Note: the PDK is modified. The flow below ran on ASAP7 with modified .lib files, in which the cells' delays, pin capacitances and power were randomly rescaled. The results are therefore not those of the original ASAP7. The other PDK files (.lef, .gds, wire RC) are unchanged.

[config.mk]
export PLATFORM = asap7
export DESIGN_NAME = control_alineacion_serial
export DESIGN_NICKNAME = d
export VERILOG_FILES = /design/src/rtl/control_alineacion_serial.sv
export SDC_FILE = /design/constraint.sdc
export NUM_CORES = 1
export LEC_CHECK = 0
export ABC_AREA = 1
export BC_NLDM_LIB_FILES = /design/modified/asap7sc7p5t_AO_RVT_FF_nldm_211120.lib /design/modified/asap7sc7p5t_INVBUF_RVT_FF_nldm_220122.lib /design/modified/asap7sc7p5t_OA_RVT_FF_nldm_211120.lib /design/modified/asap7sc7p5t_SIMPLE_RVT_FF_nldm_211120.lib /design/modified/asap7sc7p5t_SEQ_RVT_FF_nldm_220123.lib
export BUFFER_PORTS_ARGS = -buffer_cell BUFx2_ASAP7_75t_R
export CAP_MARGIN = 20
export CELL_PAD_IN_SITES_DETAIL_PLACEMENT = 1
export CELL_PAD_IN_SITES_GLOBAL_PLACEMENT = 2
export CORE_MARGIN = 1.2
export CORE_UTILIZATION = 44
export CORNER = BC
export DETAILED_ROUTE_END_ITERATION = 7
export PLACE_DENSITY_LB_ADDON = 0.1
export SYNTH_ARGS = -nofsm -noshare
export SYNTH_HDL_FRONTEND = slang
export SYNTH_SLANG_ARGS = --single-unit
[constraint.sdc]
# times in ps, capacitances in fF
create_clock -name clk -period 400 [get_ports clk]
set_clock_uncertainty 20 [all_clocks]
set_input_delay 40 -clock clk [delete_from_list [all_inputs] [get_ports clk]]
set_output_delay 40 -clock clk [all_outputs]
set_load 3 [all_outputs]
[src/rtl/control_alineacion_serial.sv]
// Word-alignment controller: hunts the K28.5 comma in a serial bit stream,
// locks the 10-bit word boundary and emits aligned words with a valid strobe.
module control_alineacion_serial #(
    parameter int unsigned cantidadBits = 10,
    parameter logic [cantidadBits-1:0] COMA_POS = 10'b0011111010,
    parameter logic [cantidadBits-1:0] COMA_NEG = 10'b1100000101,
    parameter int unsigned COMAS_SYNC = 3,
    parameter int unsigned ERRORES_MAX = 4,
    parameter int unsigned MAX_SIN_COMA = 255
) (
    input  logic                    clk,
    input  logic                    rst,
    input  logic                    enb,
    input  logic                    entrada,
    output logic [cantidadBits-1:0] salidas,
    output logic                    valido,
    output logic                    sincronizado,
    output logic [1:0]              estado
);

    localparam int unsigned CW = $clog2(cantidadBits);
    localparam logic [CW-1:0] CNT_MAX = CW'(cantidadBits - 1);
    localparam logic [2:0] SYNC_OBJ = 3'(COMAS_SYNC);
    localparam logic [2:0] ERR_OBJ = 3'(ERRORES_MAX);
    localparam logic [7:0] SIN_OBJ = 8'(MAX_SIN_COMA);

    typedef enum logic [1:0] {
        BUSCANDO     = 2'b00,
        VERIFICANDO  = 2'b01,
        SINCRONIZADO = 2'b10
    } estado_t;

    estado_t                 estado_q, estado_d;
    logic [cantidadBits-1:0] ventana_q, ventana_d;
    logic [cantidadBits-1:0] salidas_q, salidas_d;
    logic                    valido_q, valido_d;
    logic [CW-1:0]           contador_q, contador_d;
    logic [2:0]              cuenta_q, cuenta_d;
    logic [2:0]              errores_q, errores_d;
    logic [7:0]              sin_coma_q, sin_coma_d;

    logic [cantidadBits-1:0] ventana_n;
    logic                    coma;
    logic                    frontera;
    logic [2:0]              cuenta_inc;

    always_ff @(posedge clk or negedge rst) begin
        if (!rst) begin
            estado_q   <= BUSCANDO;
            ventana_q  <= '0;
            salidas_q  <= '0;
            valido_q   <= 1'b0;
            contador_q <= '0;
            cuenta_q   <= '0;
            errores_q  <= '0;
            sin_coma_q <= '0;
        end else begin
            estado_q   <= estado_d;
            ventana_q  <= ventana_d;
            salidas_q  <= salidas_d;
            valido_q   <= valido_d;
            contador_q <= contador_d;
            cuenta_q   <= cuenta_d;
            errores_q  <= errores_d;
            sin_coma_q <= sin_coma_d;
        end
    end

    always_comb begin
        estado_d   = estado_q;
        ventana_d  = ventana_q;
        salidas_d  = salidas_q;
        valido_d   = 1'b0;
        contador_d = contador_q;
        cuenta_d   = cuenta_q;
        errores_d  = errores_q;
        sin_coma_d = sin_coma_q;

        ventana_n  = {ventana_q[cantidadBits-2:0], entrada};
        coma       = (ventana_n == COMA_POS) || (ventana_n == COMA_NEG);
        frontera   = (contador_q == CNT_MAX);
        cuenta_inc = cuenta_q + 3'd1;

        if (enb) begin
            ventana_d  = ventana_n;
            contador_d = frontera ? '0 : contador_q + 1'b1;
            unique case (estado_q)
                BUSCANDO: begin
                    if (coma) begin
                        contador_d = '0;
                        cuenta_d   = 3'd1;
                        estado_d   = VERIFICANDO;
                    end
                end
                VERIFICANDO: begin
                    if (frontera && coma) begin
                        cuenta_d = cuenta_inc;
                        if (cuenta_inc >= SYNC_OBJ) begin
                            estado_d   = SINCRONIZADO;
                            salidas_d  = ventana_n;
                            valido_d   = 1'b1;
                            errores_d  = '0;
                            sin_coma_d = '0;
                        end
                    end else if (frontera) begin
                        estado_d = BUSCANDO;
                        cuenta_d = '0;
                    end else if (coma) begin
                        // a comma off the expected boundary re-anchors the hunt
                        contador_d = '0;
                        cuenta_d   = 3'd1;
                    end
                end
                SINCRONIZADO: begin
                    if (frontera) begin
                        salidas_d = ventana_n;
                        valido_d  = 1'b1;
                        if (coma) begin
                            errores_d  = '0;
                            sin_coma_d = '0;
                        end else if (sin_coma_q != 8'hFF) begin
                            sin_coma_d = sin_coma_q + 8'd1;
                        end
                    end else if (coma && errores_q != 3'd7) begin
                        errores_d = errores_q + 3'd1;
                    end
                    if (errores_d >= ERR_OBJ || sin_coma_d >= SIN_OBJ) begin
                        estado_d   = BUSCANDO;
                        contador_d = '0;
                        cuenta_d   = '0;
                        errores_d  = '0;
                        sin_coma_d = '0;
                    end
                end
                default: begin
                    estado_d   = BUSCANDO;
                    contador_d = '0;
                    cuenta_d   = '0;
                end
            endcase
        end
    end

    assign salidas      = salidas_q;
    assign valido       = valido_q;
    assign estado       = estado_q;
    assign sincronizado = (estado_q == SINCRONIZADO);

endmodule

[asap7_excerpts/config.mk]
# Some lines of asap7/config.mk
# A value set with ?= is a default, which the design's own settings replace.
export DONT_USE_CELLS          = *x1p*_ASAP7* *xp*_ASAP7*
export DONT_USE_CELLS          += SDF* ICG*
export IO_PLACER_H             ?= M4
export IO_PLACER_V             ?= M5
export MIN_ROUTING_LAYER       ?= M2
export MIN_CLK_ROUTING_LAYER   ?= M4
export MAX_ROUTING_LAYER       ?= M7
[asap7_excerpts/tech.lef]
# Some lines of asap7/lef/asap7_tech_1x_201209.lef
LAYER M1
  TYPE ROUTING ;
  DIRECTION VERTICAL ;
  PITCH 0.036 ;
  WIDTH 0.018 ;
END M1
LAYER M2
  TYPE ROUTING ;
  DIRECTION HORIZONTAL ;
  WIDTH 0.018 ;
  PITCH 0.045 0.036 ;
END M2
LAYER M3
  TYPE ROUTING ;
  DIRECTION VERTICAL ;
  PITCH 0.036 ;
  WIDTH 0.018 ;
END M3
LAYER M4
  TYPE ROUTING ;
  DIRECTION HORIZONTAL ;
  PITCH 0.048 ;
  WIDTH 0.024 ;
END M4
LAYER M5
  TYPE ROUTING ;
  DIRECTION VERTICAL ;
  PITCH 0.048 ;
  WIDTH 0.024 ;
END M5
LAYER M6
  TYPE ROUTING ;
  DIRECTION HORIZONTAL ;
  PITCH 0.064 ;
  WIDTH 0.032 ;
END M6
LAYER M7
  TYPE ROUTING ;
  DIRECTION VERTICAL ;
  PITCH 0.064 ;
  WIDTH 0.032 ;
  TYPE ROUTING ;
  DIRECTION VERTICAL ;
END M7
# Some lines of asap7/lef/asap7sc7p5t_28_R_1x_220121a.lef
SITE asap7sc7p5t
  CLASS CORE ;
  SIZE 0.054 BY 0.270 ;
END asap7sc7p5t
[asap7_excerpts/setRC.tcl]
# Some lines of asap7/setRC.tcl
# kohm/um and fF/um, for estimates until the routed wires are extracted.
set_layer_rc -layer M2 -resistance 4.62311E-02 -capacitance 1.84542E-01
set_layer_rc -layer M3 -resistance 3.63251E-02 -capacitance 1.53955E-01
set_layer_rc -layer M4 -resistance 2.03083E-02 -capacitance 1.89434E-01
set_layer_rc -layer M5 -resistance 1.93005E-02 -capacitance 1.71593E-01
set_layer_rc -layer M6 -resistance 1.18619E-02 -capacitance 1.76146E-01
set_layer_rc -layer M7 -resistance 1.25311E-02 -capacitance 1.47030E-01
set_wire_rc -signal -resistance 3.23151E-02 -capacitance 1.73323E-01
set_wire_rc -clock -resistance 5.13971E-02 -capacitance 1.44549E-01
[asap7_excerpts/modified/cells.lib]
/* modified .lib (not the original values) */
/* Excerpt of the modified library that the flow read. It holds, for a selection of cell families,
   the type with the most total area after synthesis of the first run. It also covers part of the
   worst setup path after layout of the first run. Delay tables are given for some arcs of that
   path, cut to the rows and columns near its slews and loads. Where several tables fit an arc's
   edges, the slowest sets its delay; tables that set no delay on this path are left out. Further
   tables are examples, with their first few index points only. Units and nominal conditions, the
   same in each file, are given once. Everything else is left out. */
/* /design/modified/asap7sc7p5t_AO_RVT_FF_nldm_211120.lib (modified) */
library (asap7sc7p5t_AO_RVT_FF_nldm_211120) {
  delay_model : table_lookup;
  capacitive_load_unit (1,ff);
  leakage_power_unit : "1pW";
  time_unit : "1ps";
  voltage_unit : "1V";
  nom_voltage : 0.77;
  lu_table_template (delay_template_7x7_x1) {
    variable_1 : input_net_transition;
    variable_2 : total_output_net_capacitance;
  }
  cell (AO21x1_ASAP7_75t_R) {
    area : 0.08748;
    leakage_power () {
      value : 85.2957;
    }
    pin (Y) {
      direction : output;
      function : "(A1 * A2) + (B)";
      timing () {
        related_pin : "A1";
        timing_sense : positive_unate;
        timing_type : combinational;
        cell_rise (delay_template_7x7_x1) {
          index_1 ("5, 10");
          index_2 ("0.72, 1.44, 2.88");
          values ( \
            "9.96746, 11.8062, 15.0998", \
            "10.6772, 12.519, 15.8081" \
          );
        }
      }
    }
    pin (A1) {
      direction : input;
      capacitance : 0.409205;
    }
    pin (A2) {
      direction : input;
      capacitance : 0.418554;
    }
    pin (B) {
      direction : input;
      capacitance : 0.418746;
    }
  }
}
/* /design/modified/asap7sc7p5t_INVBUF_RVT_FF_nldm_220122.lib (modified) */
library (asap7sc7p5t_INVBUF_RVT_FF_nldm_211120) {
  lu_table_template (delay_template_7x7_x1) {
    variable_1 : input_net_transition;
    variable_2 : total_output_net_capacitance;
  }
  cell (BUFx3_ASAP7_75t_R) {
    area : 0.08748;
    leakage_power () {
      value : 186.565;
    }
    pin (Y) {
      direction : output;
      function : "A";
      timing () {
        related_pin : "A";
        timing_sense : positive_unate;
        timing_type : combinational;
        cell_rise (delay_template_7x7_x1) {
          index_1 ("5, 10, 20");
          index_2 ("1.44, 2.88, 5.76");
          values ( \
            "6.72748, 7.69701, 9.37773", \
            "7.61412, 8.57101, 10.2454", \
            "9.17879, 10.1471, 11.8288" \
          );
        }
      }
    }
    pin (A) {
      direction : input;
      capacitance : 0.55481;
    }
  }
  cell (INVx1_ASAP7_75t_R) {
    area : 0.04374;
    leakage_power () {
      value : 40.4441;
    }
    pin (Y) {
      direction : output;
      function : "!A";
    }
    pin (A) {
      direction : input;
      capacitance : 0.485438;
    }
  }
  cell (INVx2_ASAP7_75t_R) {
    area : 0.05832;
    pin (Y) {
      direction : output;
      function : "!A";
      timing () {
        related_pin : "A";
        timing_sense : negative_unate;
        timing_type : combinational;
        cell_fall (delay_template_7x7_x1) {
          index_1 ("10, 20, 40");
          index_2 ("1.44, 2.88");
          values ( \
            "4.19168, 5.7752", \
            "5.27088, 7.38424", \
            "6.61479, 9.47085" \
          );
        }
      }
    }
    pin (A) {
      direction : input;
      capacitance : 0.937519;
    }
  }
}
/* /design/modified/asap7sc7p5t_OA_RVT_FF_nldm_211120.lib (modified) */
library (asap7sc7p5t_OA_RVT_FF_nldm_211120) {
  lu_table_template (delay_template_7x7_x1) {
    variable_1 : input_net_transition;
    variable_2 : total_output_net_capacitance;
  }
  power_lut_template (power_template_7x7_x1) {
    variable_1 : input_transition_time;
    variable_2 : total_output_net_capacitance;
  }
  cell (OA21x2_ASAP7_75t_R) {
    area : 0.10206;
    pin (Y) {
      direction : output;
      function : "(A1 * B) + (A2 * B)";
      timing () {
        related_pin : "B";
        timing_sense : positive_unate;
        timing_type : combinational;
        when : "(A1 * !A2)";
        cell_rise (delay_template_7x7_x1) {
          index_1 ("10, 20");
          index_2 ("1.44, 2.88, 5.76");
          values ( \
            "9.76906, 11.2222, 13.7182", \
            "10.791, 12.2421, 14.7401" \
          );
        }
      }
    }
    pin (A1) {
      direction : input;
      capacitance : 0.439033;
    }
    pin (A2) {
      direction : input;
      capacitance : 0.460428;
    }
    pin (B) {
      direction : input;
      capacitance : 0.451788;
    }
  }
  cell (OAI21x1_ASAP7_75t_R) {
    area : 0.11664;
    leakage_power () {
      value : 74.1754;
    }
    pin (Y) {
      direction : output;
      function : "(!A1 * !A2) + (!B)";
      internal_power () {
        related_pin : "B";
        when : "(!A1 * A2)";
        rise_power (power_template_7x7_x1) {
          index_1 ("5, 10");
          index_2 ("0.72, 1.44");
          values ( \
            "0.573864, 0.58496", \
            "0.56057, 0.567265" \
          );
        }
      }
    }
    pin (A1) {
      direction : input;
      capacitance : 0.879839;
    }
    pin (A2) {
      direction : input;
      capacitance : 0.766033;
    }
    pin (B) {
      direction : input;
      capacitance : 0.979012;
    }
  }
}
/* /design/modified/asap7sc7p5t_SIMPLE_RVT_FF_nldm_211120.lib (modified) */
library (asap7sc7p5t_SIMPLE_RVT_FF_nldm_250407) {
  lu_table_template (delay_template_7x7) {
    variable_1 : input_net_transition;
    variable_2 : total_output_net_capacitance;
  }
  power_lut_template (power_template_7x7) {
    variable_1 : input_transition_time;
    variable_2 : total_output_net_capacitance;
  }
  cell (AND2x2_ASAP7_75t_R) {
    area : 0.08748;
    cell_leakage_power : 122.462;
    leakage_power () {
      value : 122.462;
    }
    pin (Y) {
      direction : output;
      function : "(A * B)";
    }
    pin (A) {
      direction : input;
      capacitance : 0.378903;
    }
    pin (B) {
      direction : input;
      capacitance : 0.386597;
    }
  }
  cell (AND3x1_ASAP7_75t_R) {
    area : 0.08748;
    pin (Y) {
      direction : output;
      function : "(A * B * C)";
      timing () {
        related_pin : "A";
        timing_sense : positive_unate;
        timing_type : combinational;
        cell_fall (delay_template_7x7) {
          index_1 ("5, 10, 20");
          index_2 ("1.44, 2.88");
          values ( \
            "11.5719, 14.8858", \
            "13.0945, 16.4244", \
            "15.4494, 18.836" \
          );
        }
      }
    }
    pin (A) {
      direction : input;
      capacitance : 0.437726;
    }
    pin (B) {
      direction : input;
      capacitance : 0.410339;
    }
    pin (C) {
      direction : input;
      capacitance : 0.432429;
    }
  }
  cell (NAND2x1_ASAP7_75t_R) {
    area : 0.08748;
    cell_leakage_power : 105.153;
    leakage_power () {
      value : 105.153;
    }
    pin (Y) {
      direction : output;
      function : "(!A) + (!B)";
      timing () {
        related_pin : "B";
        timing_sense : negative_unate;
        timing_type : combinational;
        cell_rise (delay_template_7x7) {
          index_1 ("5, 10, 20, 40, 80, 160");
          index_2 ("0.72, 1.44, 2.88");
          values ( \
            "5.04598, 6.73279, 9.94453", \
            "6.32113, 8.03228, 11.2511", \
            "8.13742, 10.4004, 13.9845", \
            "10.7971, 13.7619, 18.4671", \
            "14.7822, 18.6861, 24.8542", \
            "20.9407, 25.9633, 34.1778" \
          );
        }
      }
    }
    pin (A) {
      direction : input;
      capacitance : 1.00345;
    }
    pin (B) {
      direction : input;
      capacitance : 1.00491;
    }
  }
  cell (NOR2x1_ASAP7_75t_R) {
    area : 0.08748;
    cell_leakage_power : 46.3316;
    leakage_power () {
      value : 46.3316;
    }
    pin (Y) {
      direction : output;
      function : "(!A * !B)";
      timing () {
        related_pin : "A";
        timing_sense : negative_unate;
        timing_type : combinational;
        cell_fall (delay_template_7x7) {
          index_1 ("10, 20");
          index_2 ("0.72, 1.44, 2.88");
          values ( \
            "5.50848, 6.67979, 8.93139", \
            "6.99953, 8.48432, 10.9745" \
          );
        }
      }
      internal_power () {
        related_pin : "B";
        rise_power (power_template_7x7) {
          index_1 ("5, 10, 20");
          index_2 ("0.72, 1.44, 2.88");
          values ( \
            "0.60026, 0.614132, 0.625289", \
            "0.584837, 0.596341, 0.611502", \
            "0.582112, 0.587949, 0.597617" \
          );
        }
      }
    }
    pin (A) {
      direction : input;
      capacitance : 1.04586;
    }
    pin (B) {
      direction : input;
      capacitance : 1.06002;
    }
  }
  cell (OR2x2_ASAP7_75t_R) {
    area : 0.08748;
    cell_leakage_power : 106.799;
    leakage_power () {
      value : 106.799;
    }
    pin (Y) {
      direction : output;
      function : "(A) + (B)";
      timing () {
        related_pin : "A";
        timing_sense : positive_unate;
        timing_type : combinational;
        cell_rise (delay_template_7x7) {
          index_1 ("5, 10, 20");
          index_2 ("1.44, 2.88, 5.76");
          values ( \
            "9.71292, 11.3145, 14.1379", \
            "10.7742, 12.3716, 15.2003", \
            "12.7744, 14.3718, 17.193" \
          );
        }
      }
    }
    pin (A) {
      direction : input;
      capacitance : 0.516707;
    }
    pin (B) {
      direction : input;
      capacitance : 0.514838;
    }
  }
  cell (TIEHIx1_ASAP7_75t_R) {
    area : 0.04374;
    cell_leakage_power : 0.959979;
    leakage_power () {
      value : 0.959979;
    }
    pin (H) {
      direction : output;
      function : "1";
    }
  }
  cell (XOR2x2_ASAP7_75t_R) {
    area : 0.16038;
    cell_leakage_power : 250.775;
    leakage_power () {
      value : 250.775;
    }
    pin (Y) {
      direction : output;
      function : "(A * !B) + (!A * B)";
      timing () {
        related_pin : "A";
        timing_sense : non_unate;
        timing_type : combinational;
        cell_rise (delay_template_7x7) {
          index_1 ("5, 10, 20");
          index_2 ("1.44, 2.88");
          values ( \
            "13.3784, 14.8757", \
            "14.2282, 15.7279", \
            "15.7062, 17.2071" \
          );
        }
      }
    }
    pin (A) {
      direction : input;
      capacitance : 0.746869;
    }
    pin (B) {
      direction : input;
      capacitance : 0.811305;
    }
  }
}
/* /design/modified/asap7sc7p5t_SEQ_RVT_FF_nldm_220123.lib (modified) */
library (asap7sc7p5t_SEQ_RVT_FF_nldm_220123) {
  lu_table_template (delay_template_7x7) {
    variable_1 : input_net_transition;
    variable_2 : total_output_net_capacitance;
  }
  power_lut_template (passive_power_template_7x1) {
    variable_1 : input_transition_time;
  }
  cell (DFFASRHQNx1_ASAP7_75t_R) {
    area : 0.37908;
    leakage_power () {
      value : 268.846;
    }
    pin (QN) {
      direction : output;
      function : "IQN";
      timing () {
        related_pin : "CLK";
        timing_sense : non_unate;
        timing_type : rising_edge;
        cell_fall (delay_template_7x7) {
          index_1 ("10, 20, 40");
          index_2 ("2.88, 5.76, 11.52");
          values ( \
            "51.1922, 61.4004, 77.8677", \
            "54.165, 64.3738, 80.8383", \
            "58.5509, 68.7679, 85.2424" \
          );
        }
      }
    }
    pin (CLK) {
      direction : input;
      capacitance : 0.483026;
      internal_power () {
        when : "(!D * !RESETN * !SETN * !QN)";
        rise_power (passive_power_template_7x1) {
          index_1 ("5, 10, 20");
          values ( \
            "0.270945, 0.267025, 0.263227" \
          );
        }
      }
    }
    pin (D) {
      direction : input;
      capacitance : 0.598492;
    }
    pin (RESETN) {
      direction : input;
      capacitance : 0.770793;
    }
    pin (SETN) {
      direction : input;
      capacitance : 1.11788;
    }
    ff (IQN,IQNN) {
      clear : "!SETN";
      clocked_on : "CLK";
      next_state : "!D";
      preset : "!RESETN";
    }
  }
}
The following results are with the modified .lib, not the original.
* Use of the excerpt's cells after synthesis of the first run
** Cells by type
- DFFASRHQNx1 :: number 39, total area 14.784 um^2
- NOR2x1 :: number 61, total area 5.336 um^2
- OAI21x1 :: number 35, total area 4.082 um^2
- INVx1 :: number 48, total area 2.100 um^2
- NAND2x1 :: number 22, total area 1.925 um^2
- AO21x1 :: number 20, total area 1.750 um^2
- BUFx3 :: number 15, total area 1.312 um^2
- OA21x2 :: number 11, total area 1.123 um^2
- AND2x2 :: number 5, total area 0.437 um^2
- XOR2x2 :: number 2, total area 0.321 um^2
- INVx2 :: number 3, total area 0.175 um^2
- AND3x1 :: number 1, total area 0.087 um^2
- OR2x2 :: number 1, total area 0.087 um^2
- TIEHIx1 :: number 1, total area 0.044 um^2
- other types (17) :: number 50, total area 6.240 um^2
- total :: number 314, total area 39.803 um^2

* Slew, load and delay along the final worst setup path of the first run
Loads are pin plus wire capacitance. Wire resistance can move a delay away from a plain table lookup.
** Start of the path
- Path type :: register -> register
- Clock arrival at the launching flip-flop :: 21.2 ps
** Arcs
- DFFASRHQNx1 :: arc CLK -> QN, edge in and out rise -> fall, input wire delay 0.0 ps, input transition 16.0 ps, load capacitance 4.89 fF, arc delay 59.9 ps, output arrival 81.1 ps
- AND2x2 :: arc A -> Y, edge in and out fall -> fall, input wire delay 0.5 ps, input transition 40.9 ps, load capacitance 1.10 fF, arc delay 23.4 ps, output arrival 105.1 ps
- NAND2x1 :: arc B -> Y, edge in and out fall -> rise, input wire delay 0.1 ps, input transition 7.1 ps, load capacitance 2.41 fF, arc delay 9.3 ps, output arrival 114.5 ps
- NOR2x1 :: arc A -> Y, edge in and out rise -> fall, input wire delay 0.4 ps, input transition 15.9 ps, load capacitance 0.99 fF, arc delay 6.9 ps, output arrival 121.7 ps
- OAI21x1 :: arc A1 -> Y, edge in and out fall -> rise, input wire delay 0.1 ps, input transition 7.3 ps, load capacitance 4.46 fF, arc delay 10.0 ps, output arrival 131.8 ps
- INVx2 :: arc A -> Y, edge in and out rise -> fall, input wire delay 0.4 ps, input transition 18.3 ps, load capacitance 2.18 fF, arc delay 6.1 ps, output arrival 138.2 ps
- AND3x1 :: arc A -> Y, edge in and out fall -> fall, input wire delay 0.2 ps, input transition 7.6 ps, load capacitance 1.85 fF, arc delay 13.3 ps, output arrival 151.6 ps
- OAI21x1 :: arc A2 -> Y, edge in and out fall -> rise, input wire delay 0.1 ps, input transition 11.2 ps, load capacitance 15.41 fF, arc delay 25.8 ps, output arrival 177.5 ps
- NOR2x1 :: arc B -> Y, edge in and out rise -> fall, input wire delay 1.7 ps, input transition 56.1 ps, load capacitance 17.06 fF, arc delay 36.9 ps, output arrival 216.0 ps
- NAND2x1 :: arc B -> Y, edge in and out fall -> rise, input wire delay 5.0 ps, input transition 66.3 ps, load capacitance 0.55 fF, arc delay 12.5 ps, output arrival 233.6 ps
- OA21x2 :: arc B -> Y, edge in and out rise -> rise, input wire delay 0.0 ps, input transition 14.0 ps, load capacitance 0.71 fF, arc delay 9.4 ps, output arrival 243.1 ps
** End of the path
- Arrival :: 243.1 ps
- Required time :: 387.9 ps
- Path slack :: 144.8 ps

The following results are with the modified .lib, not the original.
==> metrics, run 1 <==
setup violators final=0; Clock power frac=between 20% and 30%; Avg Cell Area, Syn=approximately 0.13 sq um; CTS tree=done; RSZ-0062 raised after global routing=false; Sequential Area=about 15 sq um; cell depth of the worst flop-to-flop path=10; share of cells above drive strength 1=between 10% and 20%; Multi-input gate area=between 15 and 20 sq um; routability cong.=roughly 0.53; YS warnings=1; Yosys cell types=31; WHS=roughly 3.4 ps; DRT iter0 DRCs=44; maximum VDD drop=roughly 1.4 mV; Global Route Usage Sum=between 6 and 7%; cts hold-fix bufs=1; Layout Area Growth over Synthesis=6.96%; grt total ovfl=0; reg2reg start=ventana_q[7]; clock latency at the later pin of the worst-skew pair=between 20 and 25 ps; CTS H-tree lvls=2; Sequential Power Share=a little under 40%; crit end category=register; hpwl dp=510 um; number of port buffers=17; die area=roughly 140 sq um; flops & latches, synth=39; HP Class=in2async; number of fill cells=632; remaining antenna violation count=0; M4 Wirelength=approximately 31 um; Root Buffer=BUFx2; post-synthesis sequential area ratio=between 30% and 40%; Worst-path clk slew=approximately 16 ps; drt total wl=682 um; Worst Setup Path Type=reg2reg; worst endpoint required time=a little under 400 ps; setup tns final=0 ps; R2R Path End=salidas[5]; vias in the first global route=about 2500; Initial Util=a little under half; actual slew at the worst max-slew pin=around 80 ps; Layout Cells excl Fill=415; CTS Buf Count=5; post-layout min period=about 260 ps; wire length per cell=between 1.5 and 2 um; Antenna diodes=0; maximum fanout along the worst path=21; # IOs=18; Die Wd=roughly 12 um; Placed Cells=roughly 410; status=finished, final reports clean; Slew Viols, Final=0; Worst setup SP type=register; die height=11.9 um; reg2reg setup slack=145 ps; PD cells=around 7400 nW/um^2; Worst EP arrival=approximately 240 ps; max frequency=3920 MHz; Syn Inst Count=between 300 and 400; Logic pwr share=around two fifths; P_sw=~0.00014 W; sw frac=roughly 44%; Rel. slew slack=between 70% and 80%; Nets=between 300 and 400; CORE AREA=86.8 sq um; maxcap violations=0; vias=between 2000 and 2500; Post-CTS Setup Inserts=0; largest net degree at the start of global routing=40; first-pass GRT wire length=around 1.1 mm; Worst Setup SP=ventana_q[7]; # clock sinks=39; row count=34; internal power=between 0.00015 and 0.0002 W; DRC violations left=0; Vias/cell=just under 6; post-cts sizing count=0; Final period util=between 60% and 70%; maximum clock path buffer count=2; routed length on M2=between 200 and 300 um; Leakage=approximately 26 nW; Routed M3 length=between 300 and 400 um; Syn Std Cell Area=~40 sq um; Hold Vio Cnt, Final=0; DRT Pass-1 Iters=2
## final cells by class
type | count | share of cell area (%)
Clock buffer | 5 | 0.856
Sequential cell | 39 | 34.7
Tie cell | 39 | 4.01
Timing Repair Buffer | 18 | 3.08
Multi-Input combinational cell | 191 | 46.5
Inverter | 53 | 5.72
Clock inverter | 2 | 0.445
Tap cell | 68 | 4.66
## kinds of logic (layout without fill, tap and decap cells)
group | Yosys count | in the layout | synth area share [%]
and+or+nand+nor | 111 | 111 | 27.6
buffers and inverters | 83 | 78 | 13.0
AOI/OAI and AO/OA | 77 | 77 | 20.9
DFF | 39 | 39 | 37.1
xor gates and xnor gates | 3 | 3 | 1.25
other | 1 | 39 | 0.110
## per-layer routing
metal  global-route usage, %  share of wire, %  vias up
M4                      1.70               4.5       13
M6                         0                 0        0
M1                         -                 -      973
M2                      13.9                43     1394
M5                      1.66               2.2        0
M3                      13.3                50       73
M7                         0                 0        -
## synthesized netlist by cell type (all sizes together)
master     count  area, sq um
NOR3           4        0.642
OR2            1       0.0875
AO22           2        0.262
AND3           1       0.0875
AO21          20         1.75
TIEHI          1       0.0437
XOR2           3        0.496
OA21          11         1.12
OAI21         35         4.08
OAI22          1        0.146
AND2           6        0.583
BUF           30         2.74
INV           53         2.43
OA211          1        0.117
OR3            1       0.0875
NAND3          3        0.481
AO221          1        0.146
DFFASRHQN     39         14.8
NOR2          68         6.36
AOI21          6        0.700
NAND2         27         2.65
## registers in the layout, indices dropped and copies added (netlist names)
| register | count |
|---|---|
| contador_q | 4 |
| cuenta_q | 3 |
| errores_q | 2 |
| estado | 2 |
| salidas | 10 |
| sin_coma_q | 8 |
| valido | 1 |
| ventana_q | 9 |
## critical path, cell delays in order (launching register included)
cell	delay, ps
DFFASRHQNx1	60
AND2x2	23
NAND2x1	9
NOR2x1	7
OAI21x1	10
INVx2	6
AND3x1	13
OAI21x1	26
NOR2x1	37
NAND2x1	13
OA21x2	9
## metrics by stage
stage	cell area (sq um)	setup WS (ps)	total power (W)	util (%)
2_1_floorplan	41.5	206	0.000242	-
3_3_place_gp	41.9	148	0.000249	48.4
3_5_place_dp	41.9	148	0.000250	48.4
4_1_cts	42.6	146	0.000319	49.1
5_1_grt	42.6	137	0.000331	49.1
6_report	42.6	145	0.000316	49.1
## power groups by stage
| stage | clock (W) | sequential, W | combinational (W) |
|---|---|---|---|
| 3_5_place_dp | 0 | 0.000126 | 0.000124 |
| 3_3_place_gp | 0 | 0.000126 | 0.000123 |
| 6_report | 0.0000685 | 0.000124 | 0.000124 |
| 5_1_grt | 0.0000748 | 0.000125 | 0.000132 |
| 4_1_cts | 0.0000706 | 0.000124 | 0.000125 |
| 2_1_floorplan | 0 | 0.000119 | 0.000123 |
## placed cells by master (no fill, tap or decap), drive strengths merged
cell type,n
NOR2,68
INV,55
DFFASRHQN,39
TIEHI,39
OAI21,35
NAND2,27
BUF,23
AO21,20
OA21,11
AOI21,6
AND2,6
NOR3,4
NAND3,3
XOR2,3
AO22,2
AND3,1
OAI22,1
OR2,1
AO221,1
OA211,1
OR3,1
## how the worst max path moves through the flow
stage	to	cells after the start
floorplan	sin_coma_q[0]	11
detailed placement	salidas[2]	11
global placement	salidas[5]	11
CTS	salidas[9]	11
global route	salidas[7]	10
finish	salidas[5]	10
(Power assumes the default switching activity.)
==> inputs of run 2 (changes only) <==
Settings changed: CORE_UTILIZATION 44 to 41.
Clock period 400 ps to 249 ps, I/O delays scaled along.
The following results are with the modified .lib, not the original.
==> metrics, run 2 (synthesis gave the netlist of run 1 again) <==
largest net degree at the start of global routing=40 (unchanged); setup violators final=0 (unchanged); post-cts sizing count=0 (unchanged); CTS Buf Count=5 (unchanged); reg2reg setup slack=32 ps (was 145 ps); # clock sinks=39 (unchanged); Placed Cells=415 (was 407); die area=150 sq um (was 142 sq um); WHS=-0.127 ps (was 3.45 ps); Post-CTS Setup Inserts=0 (unchanged); Setup WS pre-CTS=38.6 ps (was 148 ps); setup tns final=0 ps (unchanged); RSZ-0062 raised after global routing=false (unchanged); maximum VDD drop=3.66 mV (was 1.42 mV); Hold Vio Cnt, Final=1 (was 0); worst hold path depth=5; Global Route Usage Sum=5.91% (was 6.31%); maximum fanout along the worst path=14 (was 21); CORE AREA=92.4 sq um (was 86.8 sq um); Layout Cells excl Fill=430 (was 415); DRT iter0 DRCs=52 (was 44); failing checks=negative hold slack; CTS H-tree lvls=2 (unchanged); post-layout min period=217 ps (was 255 ps); worst endpoint required time=239 ps (was 388 ps); Vias/cell=5.78 (was 5.91); maximum clock path buffer count=2 (unchanged); row count=35 (was 34); grt total ovfl=0 (unchanged); DRT Pass-1 Iters=3 (was 2); cell depth of the worst flop-to-flop path=12 (was 10); Worst Setup Path Type=reg2reg (unchanged); hpwl dp=520 um (was 510 um); vias=2487 (was 2453); share of cells above drive strength 1=21.1% (was 18.2%); routability cong.=0.553 (was 0.533); total power=0.000520 W (was 0.000316 W); Worst setup SP type=register (unchanged); vias in the first global route=2454 (was 2460); Slew Viols, Final=0 (unchanged); final core area utilization=47.6% (was 49.1%); crit end category=register (unchanged); clock latency at the later pin of the worst-skew pair=23 ps (was 22 ps); Nets=363 (was 351); DRC violations left=0 (unchanged); Worst EP arrival=207 ps (was 243 ps); Die Wd=12.3 um (was 11.9 um); Rel. slew slack=77.1% (was 74.9%); Root Buffer=BUFx2 (unchanged); maxcap violations=0 (unchanged); commonest cells after routing, fill and taps aside=NOR2x1, INVx1, DFFASRHQNx1, TIEHIx1, OAI21x1 (unchanged); Final WS setup=31.6 ps (was 145 ps); Initial Util=43.1% (was 45.9%); # IOs=18 (unchanged); R2R Path End=salidas[0] (was salidas[5]); Worst Setup SP=contador_q[0] (was ventana_q[7]); wire length per cell=1.60 um (was 1.64 um); drt total wl=689 um (was 682 um); PD cells=11800 nW/um^2 (was 7420 nW/um^2); actual slew at the worst max-slew pin=73.3 ps (was 80.4 ps); Leakage=27.6 nW (was 26.0 nW); CTS tree=done (unchanged); number of fill cells=674 (was 632); first-pass GRT wire length=1.16 mm (was 1.14 mm); commonest non-fill, non-tap cell in the layout=NOR2x1 (unchanged); Final period util=87.3% (was 63.8%); Antenna diodes=0 (unchanged); Critical path destination=salidas[0] (was salidas[5]); Layout Area Growth over Synthesis=10.4% (was 6.96%); die height=12.3 um (was 11.9 um); number of port buffers=17 (unchanged); Worst-path clk slew=18 ps (was 16 ps); number of flip-flops in the largest register=10 (unchanged); HP Class=in2reg (was in2async); status=finished, violations left (was finished, final reports clean); remaining antenna violation count=0 (unchanged); reg2reg start=contador_q[0] (was ventana_q[7]); max frequency=4600 MHz (was 3920 MHz)
-- run 2: layout make-up --
cell class	count	area [sq um]	share of cell area (%)
clock buffers	5	0.365	0.829
tie cells	39	1.71	3.88
multi-input cells	191	19.8	45.1
flip-flops and latches	39	14.8	33.6
well taps	70	2.04	4.64
repair buffers	30	2.33	5.31
inverters	53	2.43	5.54
clock inverters	3	0.481	1.09
-- run 2: worst min-delay path by stage --
stage	from	to	slack (ps)
after global routing	entrada	ventana_q[0]	0.7
after detailed placement	rst	salidas[4]	11
after global placement	rst	salidas[4]	11
final	enb	contador_q[1]	-0.1
after floorplan	rst	contador_q[0]	-13
after CTS	enb	contador_q[2]	1
-- run 2: repair_timing --
action,CTS,global route
setup endpoints to repair,0,0
hold endpoints to repair,52,0
hold buffers,7,0
-- run 2: power by group --
part	total (W)	leakage, nW	internal, W	switching, W
clock network	0.000119	0.569	0.0000365	0.0000829
logic	0.000209	20.8	0.0000912	0.000117
registers	0.000192	6.21	0.000164	0.0000285
-- run 2: metrics by stage --
stage                     area [sq um]  hold slack [ps]
after detailed placement          42.6             11.2
after CTS                         43.9             1.49
after global placement            42.6             10.7
after floorplan                   41.5            -13.0
final                             43.9           -0.127
after global routing              43.9            0.737
-- run 2: worst max-delay path, cell delays in order, from the launching register on --
cell	delay, ps
DFFASRHQNx1	63
NOR2x2	10
INVx2	5
NOR2x2	11
OAI21x1	12
INVx2	7
AND3x1	20
OAI21x1	6
NOR2x1	16
BUFx6f	12
NAND2x1	5
BUFx2	8
OAI21x1	2
-- run 2: per-layer routing --
layer	routed length, um	up-vias	share of wire, %	track usage [%]
M1	-	998	-	-
M2	309	1438	45	13.9
M3	345	39	50	12.0
M4	21	12	3.0	1.44
M5	12	0	1.7	1.37
M6	0	0	0	0
M7	0	-	0	0
==> inputs of run 3 (changes only) <==
Settings changed: CELL_PAD_IN_SITES_DETAIL_PLACEMENT 1 to unset, CELL_PAD_IN_SITES_GLOBAL_PLACEMENT 2 to unset, CORE_MARGIN 1.2 to 0.75, CORE_UTILIZATION 41 to 61, PLACE_DENSITY set to 0.82, PLACE_DENSITY_LB_ADDON 0.1 to unset.
The following results are with the modified .lib, not the original.
==> metrics, run 3 (synthesis gave the netlist of run 1 again) <==
Rel. slew slack=74.1% (was 77.1%); vias=2523 (was 2487); clock latency at the later pin of the worst-skew pair=23 ps (about the same); number of flip-flops in the largest register=10 (unchanged); Finished Cell Area=43.7 sq um (was 43.9 sq um); DRT iter0 DRCs=52 (unchanged); CTS Buf Count=5 (unchanged); Worst setup SP type=register (unchanged); row count=29 (was 35); max frequency=4590 MHz (was 4600 MHz); Final period util=87.5% (was 87.3%); actual slew at the worst max-slew pin=82.9 ps (was 73.3 ps); # clock sinks=39 (unchanged); P_sw=0.000232 W (was 0.000229 W); Initial Util=63.2% (was 43.1%); worst hold path depth=5 (unchanged); Leakage=27.3 nW (was 27.6 nW); Setup WS pre-CTS=38.8 ps (was 38.6 ps); Slew Viols, Final=0 (unchanged); crit end category=register (unchanged); setup tns final=0 ps (unchanged); Global Route Usage Sum=9.21% (was 5.91%); DRT Pass-1 Iters=2 (was 3); maximum VDD drop=3.46 mV (was 3.66 mV); Worst EP arrival=206 ps (was 207 ps); largest net degree at the start of global routing=40 (unchanged); vias in the first global route=2357 (was 2454); cell chain of the critical path=AND2x2 -> NAND2x1 -> NOR2x1 -> OAI21x1 -> INVx2 -> AND3x1 -> OAI21x1 -> BUFx3 -> INVx4 -> OAI21x1 -> AND2x4 (was NOR2x2 -> INVx2 -> NOR2x2 -> OAI21x1 -> INVx2 -> AND3x1 -> OAI21x1 -> NOR2x1 -> BUFx6f -> NAND2x1 -> BUFx2 -> OAI21x1); Hold Vio Cnt, Final=2 (was 1); maximum fanout along the worst path=10 (was 14); Layout Area Growth over Synthesis=9.82% (was 10.4%); total power=0.000527 W (was 0.000520 W); post-layout min period=218 ps (was 217 ps); Worst Setup Path Type=reg2reg (unchanged); Post-CTS Setup Inserts=0 (unchanged); Slowest cell on crit path=DFFASRHQNx1 (unchanged); grt total ovfl=0 (unchanged); sw frac=44.0% (was 43.9%); wire length per cell=1.49 um (was 1.60 um); CP Buf/Inv Count=3 (was 4); commonest cells after routing, fill and taps aside=NOR2x1, INVx1, DFFASRHQNx1, TIEHIx1, OAI21x1 (unchanged); number of fill cells=356 (was 674); largest stage delay on the critical path=59 ps (was 63 ps); Crit path top cell by count=OAI21x1 (unchanged); Nets=362 (was 363); Vias/cell=6.05 (was 5.78); CORE AREA=63.0 sq um (was 92.4 sq um); # IOs=18 (unchanged); WHS=-1.32 ps (was -0.127 ps); cts hold-fix bufs=7 (unchanged); remaining antenna violation count=0 (unchanged); Logic pwr share=38.9% (was 40.1%); reg2reg setup slack=31 ps (was 32 ps); setup violators final=0 (unchanged); maximum clock path buffer count=2 (unchanged); CTS H-tree lvls=2 (unchanged); Crit path max-delay family=simple AND/OR/NAND/NOR gates (was flip-flops); routability cong.=0.604 (was 0.553); die area=91.7 sq um (was 150 sq um); Worst-path clk slew=19 ps (was 18 ps); status=finished, violations left (unchanged); hpwl dp=462 um (was 520 um); Layout Cells excl Fill=417 (was 430); CTS tree=done (unchanged); Clock power frac=24.2% (was 22.9%); internal power=0.000295 W (was 0.000292 W); PD cells=12000 nW/um^2 (was 11800 nW/um^2); failing checks=negative hold slack (unchanged); worst endpoint required time=237 ps (was 239 ps); cell depth of the worst flop-to-flop path=11 (was 12); Root Buffer=BUFx2 (unchanged); die height=9.58 um (was 12.3 um); Sequential Power Share=36.9% (was 37.0%); share of cells above drive strength 1=20.9% (was 21.1%); Placed Cells=401 (was 415); post-cts sizing count=0 (unchanged); RSZ-0062 raised after global routing=false (unchanged); number of port buffers=17 (unchanged); DP Area=42.0 sq um (was 42.6 sq um); number of stages on the worst setup path=11 (was 12); first-pass GRT wire length=1.08 mm (was 1.16 mm); DRC violations left=0 (unchanged); Multi-input gate area=19.8 sq um (unchanged); Sequential Area=14.8 sq um (unchanged); HP Class=in2reg (unchanged); Die Wd=9.58 um (was 12.3 um); maxcap violations=0 (unchanged); commonest non-fill, non-tap cell in the layout=NOR2x1 (unchanged); Antenna diodes=0 (unchanged); drt total wl=623 um (was 689 um); Final WS setup=31.2 ps (was 31.6 ps)
-- run 3: cell types whose count changed in the layout (fill, tap and decap cells not counted) --
cell and delta:
INVx4 +1, BUFx6f -1, INVx5 -1, BUFx3 -1, CKINVDCx6p67 +1, BUFx2 +1, INVx2 -1
-- run 3: cell type report --
class	instances	share of cell area, %
multi-input combinational	191	45.3
inverter	53	5.57
sequential	39	33.8
clock inverter	3	1.73
timing repair buffer	29	4.97
clock buffer	5	0.834
tap	58	3.87
tie	39	3.90
-- run 3: power groups by stage --
stage,combinational [W],clock [W],sequential [W]
after floorplan,0.000198,0,0.000191
after global placement,0.000200,0,0.000198
after detailed placement,0.000202,0,0.000199
after CTS,0.000204,0.000128,0.000195
final,0.000205,0.000127,0.000194
after global routing,0.000216,0.000135,0.000196
-- run 3: metal layers --
| layer | vias up | global-route usage (%) | wire length [um] | share of wire (%) |
|---|---|---|---|---|
| M1 | 997 | - | - | - |
| M2 | 1410 | 22.3 | 257 | 41 |
| M3 | 107 | 18.9 | 317 | 51 |
| M4 | 9 | 2.06 | 39 | 6.3 |
| M5 | 0 | 1.58 | 7 | 1.1 |
| M6 | 0 | 0 | 0 | 0 |
| M7 | - | 0 | 0 | 0 |
-- run 3: metrics by stage --
stage / hold WS, ps / util, %
3_3_place_gp: 10.6 / 66.7
2_1_floorplan: -13.0 / -
3_5_place_dp: 9.60 / 66.7
5_1_grt: 0.719 / 69.4
6_report: -1.32 / 69.4
4_1_cts: 1.14 / 69.3
-- run 3: tightest hold or removal path, cell delays in order --
cell     delay [ps]
BUFx2             6
BUFx2            13
NOR2x1            6
INVx1             4
OAI21x1           3
-- run 3: path summary, 6_finish.rpt --
check                                   from             to
worst min register to register    salidas[0]     salidas[0]
max in group asynchronous                rst  sin_coma_q[4]
min in group asynchronous                rst  contador_q[2]
worst min-delay path                     enb  contador_q[1]
worst max register to register  ventana_q[7]   errores_q[1]
worst max-delay path            ventana_q[7]   errores_q[1]
